`src/rtl/mn_matrix_vec_mult.sv`:
```
// Row-by-row matrix-vector MAC: y = A*x or A'*x, reading A from mn_matrix and x from a local buffer.
// Latency: CHECK 1 cycle, then C+1 cycles per row (C fetch + 1 drain) before each result is offered.
// Backpressure: a result is held on o_y_data/o_y_index with o_out_valid until i_out_ready; no reads meanwhile.
module mn_matrix_vec_mult #(
  parameter int DATA_W    = 32,
  parameter int VEC_DEPTH = 16,
  parameter int ACC_W     = 72
) (
  input  logic                     i_clk,
  input  logic                     i_reset,
  input  logic                     i_vec_we,
  input  logic [$clog2(VEC_DEPTH)-1:0] i_vec_addr,
  input  logic signed [DATA_W-1:0] i_vec_data,
  input  logic                     i_start,
  input  logic [31:0]              i_m_dim,
  input  logic [31:0]              i_n_dim,
  input  logic                     i_transpose,
  output logic                     o_mat_read,
  output logic [31:0]              o_mat_m_addr,
  output logic [31:0]              o_mat_n_addr,
  output logic                     o_mat_transpose,
  input  logic signed [DATA_W-1:0] i_mat_data,
  output logic                     o_out_valid,
  input  logic                     i_out_ready,
  output logic [31:0]              o_y_index,
  output logic [DATA_W-1:0]        o_y_data,
  output logic                     o_busy,
  output logic                     o_done,
  output logic                     o_err
);

  localparam int VEC_AW = $clog2(VEC_DEPTH);
  localparam int CW     = VEC_AW + 1;
  localparam logic [31:0] DEPTH_W = 32'(VEC_DEPTH);
  localparam logic signed [ACC_W-1:0] SAT_MAX = {{(ACC_W-DATA_W+1){1'b0}}, {(DATA_W-1){1'b1}}};
  localparam logic signed [ACC_W-1:0] SAT_MIN = {{(ACC_W-DATA_W+1){1'b1}}, {(DATA_W-1){1'b0}}};

  typedef enum logic [2:0] {S_IDLE, S_CHECK, S_FETCH, S_DRAIN, S_OUT, S_FIN} state_t;

  state_t                   r_state;
  state_t                   w_state_nxt;
  logic [31:0]              r_m_dim;
  logic [31:0]              r_n_dim;
  logic                     r_transpose;
  logic                     r_err;
  logic [31:0]              r_r;
  logic [CW-1:0]            r_c;
  logic [VEC_AW-1:0]        r_c_prev;
  logic                     r_prod_vld;
  logic signed [ACC_W-1:0]  r_acc;
  logic [31:0]              r_m_hold;
  logic [31:0]              r_n_hold;
  logic signed [DATA_W-1:0] r_vec [VEC_DEPTH];

  logic [31:0]              w_rows;
  logic [31:0]              w_cols;
  logic                     w_dim_bad;
  logic [31:0]              w_c_ext;
  logic                     w_last_col;
  logic                     w_accept;
  logic [31:0]              w_r_nxt;
  logic signed [2*DATA_W-1:0] w_prod;
  logic signed [ACC_W-1:0]  w_prod_ext;
  logic [DATA_W-1:0]        w_sat;

  // Logical dimensions: transposing swaps the roles of the stored rows and columns.
  assign w_rows     = r_transpose ? r_n_dim : r_m_dim;
  assign w_cols     = r_transpose ? r_m_dim : r_n_dim;
  assign w_dim_bad  = (w_rows == 32'd0) || (w_cols == 32'd0) || (w_cols > DEPTH_W);
  assign w_c_ext    = {{(32-CW){1'b0}}, r_c};
  assign w_last_col = (w_c_ext == (w_cols - 32'd1));
  assign w_accept   = (r_state == S_OUT) && i_out_ready;
  assign w_r_nxt    = r_r + 32'd1;
  assign w_prod     = i_mat_data * r_vec[r_c_prev];
  assign w_prod_ext = {{(ACC_W-2*DATA_W){w_prod[2*DATA_W-1]}}, w_prod};

  // Clamp the wide accumulator into the signed output range.
  always_comb begin
    w_sat = r_acc[DATA_W-1:0];
    if (r_acc > SAT_MAX) begin
      w_sat = SAT_MAX[DATA_W-1:0];
    end else if (r_acc < SAT_MIN) begin
      w_sat = SAT_MIN[DATA_W-1:0];
    end
  end

  // State register.
  always_ff @(posedge i_clk or posedge i_reset) begin
    if (i_reset) begin
      r_state <= S_IDLE;
    end else begin
      r_state <= w_state_nxt;
    end
  end

  // Next-state logic.
  always_comb begin
    w_state_nxt = r_state;
    case (r_state)
      S_IDLE:  if (i_start) w_state_nxt = S_CHECK;
      S_CHECK: w_state_nxt = w_dim_bad ? S_FIN : S_FETCH;
      S_FETCH: if (w_last_col) w_state_nxt = S_DRAIN;
      S_DRAIN: w_state_nxt = S_OUT;
      S_OUT:   if (i_out_ready) w_state_nxt = (w_r_nxt == w_rows) ? S_FIN : S_FETCH;
      S_FIN:   w_state_nxt = S_IDLE;
      default: w_state_nxt = S_IDLE;
    endcase
  end

  // Outputs decoded from state; addresses hold their last fetched value outside FETCH.
  always_comb begin
    o_mat_read      = (r_state == S_FETCH);
    o_mat_m_addr    = (r_state == S_FETCH) ? r_r : r_m_hold;
    o_mat_n_addr    = (r_state == S_FETCH) ? w_c_ext : r_n_hold;
    o_mat_transpose = r_transpose;
    o_out_valid     = (r_state == S_OUT);
    o_y_index       = (r_state == S_OUT) ? r_r : 32'd0;
    o_y_data        = (r_state == S_OUT) ? w_sat : '0;
    o_busy          = (r_state != S_IDLE);
    o_done          = (r_state == S_FIN);
    o_err           = (r_state == S_FIN) && r_err;
  end

  // Job parameters are captured on an accepted start; the dimension verdict in CHECK.
  always_ff @(posedge i_clk or posedge i_reset) begin
    if (i_reset) begin
      r_m_dim     <= 32'd0;
      r_n_dim     <= 32'd0;
      r_transpose <= 1'b0;
      r_err       <= 1'b0;
    end else begin
      if ((r_state == S_IDLE) && i_start) begin
        r_m_dim     <= i_m_dim;
        r_n_dim     <= i_n_dim;
        r_transpose <= i_transpose;
      end
      if (r_state == S_CHECK) begin
        r_err <= w_dim_bad;
      end
    end
  end

  // Row/column counters and the address hold registers.
  always_ff @(posedge i_clk or posedge i_reset) begin
    if (i_reset) begin
      r_r      <= 32'd0;
      r_c      <= '0;
      r_m_hold <= 32'd0;
      r_n_hold <= 32'd0;
    end else begin
      if (r_state == S_CHECK) begin
        r_r <= 32'd0;
        r_c <= '0;
      end else if (r_state == S_FETCH) begin
        r_c      <= r_c + 1'b1;
        r_m_hold <= r_r;
        r_n_hold <= w_c_ext;
      end else if (w_accept) begin
        r_r <= w_r_nxt;
        r_c <= '0;
      end
    end
  end

  // MAC pipeline: matrix data returns one cycle after its address, so pair it with the delayed column.
  always_ff @(posedge i_clk or posedge i_reset) begin
    if (i_reset) begin
      r_c_prev   <= '0;
      r_prod_vld <= 1'b0;
      r_acc      <= '0;
    end else begin
      r_c_prev   <= r_c[VEC_AW-1:0];
      r_prod_vld <= (r_state == S_FETCH);
      if ((r_state == S_CHECK) || w_accept) begin
        r_acc <= '0;
      end else if (r_prod_vld) begin
        r_acc <= r_acc + w_prod_ext;
      end
    end
  end

  // Vector buffer: writable only while idle so a running job sees a frozen vector.
  always_ff @(posedge i_clk or posedge i_reset) begin
    if (i_reset) begin
      for (int i = 0; i < VEC_DEPTH; i++) begin
        r_vec[i] <= '0;
      end
    end else if ((r_state == S_IDLE) && i_vec_we) begin
      r_vec[i_vec_addr] <= i_vec_data;
    end
  end

endmodule

```
`config.mk`:
```
export PLATFORM = ihp-sg13g2
export DESIGN_NAME = mn_matrix_vec_mult
export DESIGN_NICKNAME = d
export VERILOG_FILES = /design/src/rtl/mn_matrix_vec_mult.sv
export SDC_FILE = /design/constraint.sdc
export NUM_CORES = 2
export LEC_CHECK = 0
export BUFFER_PORTS_ARGS = -buffer_cell sg13g2_buf_2
export CAP_MARGIN = 30
export CORE_ASPECT_RATIO = 1.5
export CORE_MARGIN = 24
export CORE_UTILIZATION = 60
export DETAILED_ROUTE_END_ITERATION = 16
export GPL_ROUTABILITY_DRIVEN = 1
export PLACE_DENSITY = 0.82
export SETUP_SLACK_MARGIN = 0.4
export SKIP_CTS_REPAIR_TIMING = 1
export SLEW_MARGIN = 40
export SYNTH_ARGS = -nofsm -noshare
export SYNTH_HDL_FRONTEND = slang
export SYNTH_SLANG_ARGS = --single-unit
```
`constraint.sdc`:
```
create_clock -name i_clk -period 20.7 [get_ports i_clk]
set_input_delay 4.14 -clock i_clk [delete_from_list [all_inputs] [get_ports i_clk]]
set_output_delay 4.14 -clock i_clk [all_outputs]
set_load 0.01 [all_outputs]
```
==> impl_metrics.csv <==
group,metric,value,unit
status,outcome,"finished with violations",
status,violations,"fanout limit",
timing,worst_clock_skew,0.0712,ns
yosys,synth_mux_area_frac,0.0917,
timing,fin_crit,10.86,ns
setup_path,crit_top_cell,"o21ai_1",
floorplanning,core_area,317000,µm²
yosys,yosys.area_share.simple,0.237,
yosys,avgSynthCellArea,12.4,µm²
yosys,yosysMostFrequentCell,"xnor2_1",
setup_path,cp_top_family,"compound AO/OA/AOI/OAI gates",
cts,path_clk_slew,0.03,ns
setup_path,crit_path_max_incr_delay,0.37,ns
setup_path,startpoint_type,"input port",
yosys,synth_top_cell_area_share,0.194,
yosys,synth_comb_area_leader,"simple AND/OR/NAND/NOR gates",
setup_path,required,20.99,ns
global_routing,grtUsageTotal,0.170,
timing,drv_fanout,2,
cts,cts.sinks,759,
route,wl_per_cell,34.8,µm
global_routing,grt_start_max_net_pins,17,
placed_design,port_buffers,271,
yosys,synth_compound_area_frac,0.184,
route,dr.pass1.iters,5,
timing,report.final.slew_viol_count,0,
finish,drive_gt1_frac,0.0292,
floorplanning,ios,272,
yosys,synth_cell_types,38,
floorplanning,die_area,377000,µm²
worst_hold_path,hp-class,"flip-flop to flip-flop",
yosys,yosysWarnings,1,
route,drtIter0Drc,12756,
setup_path,crit_path_max_fanout,8,
cts,tritoncts,"built",
timing,setup-tns-final,0,ns
global_routing,grt_pass1_wl,747000,µm
cts,cts-htree-levels,4,
cts,cts_buffers,113,
setup_path,path_buf_inv,3,
finish,nets,14987,
run,max-cap-violations,0,
route,via_per_inst,7.54,
cts,worstSkewPairLatency,0.41,ns
yosys,synth_largest_area_cell,"dfrbpq_1",
floorplanning,rows,182,
floorplanning,tap_cells,0,
global_routing,antenna_found_initial,8,
yosys,synth_seq_cells,759,
timing,finalHoldViolCount,0,
floorplanning,die_w,509,µm
global_routing,grt.overflow.total,0,
timing,worst_slew_margin_rel,0.441,
route,postRouteAntennaNets,0,
timing,max_freq,92.1,MHz
finish,final_util,0.593,
setup_path,cp-end-kind,"flip-flop",
cts,ctsLongestPathBuffers,3,
yosys,synth-seq-area-share,0.194,
setup_path,critPathSlowestCell,"nor2_1",
yosys,synth.cells.most_frequent,"xnor2_1, buf_1, nand2_1",
finish,area_growth,-1.74,%
timing,fin_ws,9.84,ns
floorplanning,start_util,0.604,
timing,worst_pin_slew,1.40,ns
timing,setup_viol,0,
route,drc,0,
placed_design,routabilityCongestion,0.698,
timing,rsz0062_at_grt,"no",
setup_path,arrival,11.14,ns
yosys,yosys.area_share.xor_xnor,0.177,
yosys,synthFlopType,"dfrbpq_1",
route,finalWirelength,517000,µm
placed_design,post-place-ws,9.50,ns
cts,root_buffer,"buf_16",
yosys,synthesis.area,191000,µm²
yosys,netlist_top_cells_area,"dfrbpq_1, xnor2_1, mux2_1, o21ai_1, buf_1",
setup_path,crit_type,"input port to flip-flop",
yosys,syn_nets,15509,
yosys,netlist_instances,15371,
placed_design,dp_hpwl,423000,µm
global_routing,grt_pass1_vias,96137,
floorplanning,fp.dieH,740,µm
timing,period_share,0.525,
route,vias,111994,
-- metrics by stage --
| stage | hold slack (ns) | std cells | instance area, µm² |
|---|---|---|---|
| final | 0.270 | 14851 | 188000 |
| after global routing | 0.279 | 14850 | 188000 |
| after CTS | 0.271 | 14849 | 188000 |
| after detailed placement | 0.264 | 14734 | 183000 |
| after global placement | 0.263 | 14734 | 183000 |
| after floorplan | 0.191 | 15371 | 191000 |
-- path summary, 6_finish.rpt --
check | depth (start not counted) | from | slack (ns) | endpoint
worst min register to register | 1 | r_n_hold[11]$_DFFE_PP0N_ | 0.27 | r_n_hold[11]$_DFFE_PP0N_
worst max-delay path | 38 | i_mat_data[11] | 9.84 | r_acc[70]$_DFFE_PP0P_
min in group asynchronous | 2 | i_reset | 4.12 | r_vec[110]$_DFFE_PP0P_
max in group asynchronous | 12 | i_reset | 13.84 | r_m_hold[18]$_DFFE_PP0N_
worst min-delay path | 1 | r_n_hold[11]$_DFFE_PP0N_ | 0.27 | r_n_hold[11]$_DFFE_PP0N_
worst max register to register | 46 | r_c_prev[2]$_DFF_PP0_ | 11.04 | r_acc[71]$_DFFE_PP0P_
-- cell usage in the layout (no fill, tap or decap), types with 548 or more instances in the layout --
cell type and count:
nand2_1 1588, mux2_1 908, xor2_1 548, xnor2_1 1785, nor2_1 1280, a21oi_1 918
a22oi_1 619, o21ai_1 1294, dfrbpq_1 759, buf_1 1302
-- routing by layer --
layer   track usage  routed length, µm  up-vias
Metal5     0.000584               2460        -
Metal4       0.0660             106000      438
Metal3        0.213             182000     9183
Metal2        0.427             227000    51374
Metal1            -                  -    50999
-- logic make-up after synthesis --
group / after synthesis
multiplexers: 936
XOR/XNOR: 2333
buffers and inverters: 2545
AND/OR/NAND/NOR: 5349
flip-flops: 759
AO/OA/AOI/OAI: 3449
-- cell type report --
class / count / area, µm²
multi-input cells: 12067 / 132000
fillers: 17284 / 129000
flip-flops and latches: 759 / 37200
repair buffers: 1573 / 11900
clock buffers: 115 / 5190
inverters: 335 / 1830
diodes: 2 / 10.9
-- sequential cells by signal, summed over array words and instances (netlist names), 3 cells and up --
| name | flops |
|---|---|
| r_acc | 72 |
| r_c | 5 |
| r_c_prev | 4 |
| r_m_dim | 32 |
| r_m_hold | 32 |
| r_n_dim | 32 |
| r_n_hold | 32 |
| r_r | 32 |
| r_state | 3 |
| r_vec | 512 |
Power is left out: the tool's default activity adds up to more than one toggle a clock period on the data nets, which glitch-free logic cannot reach.
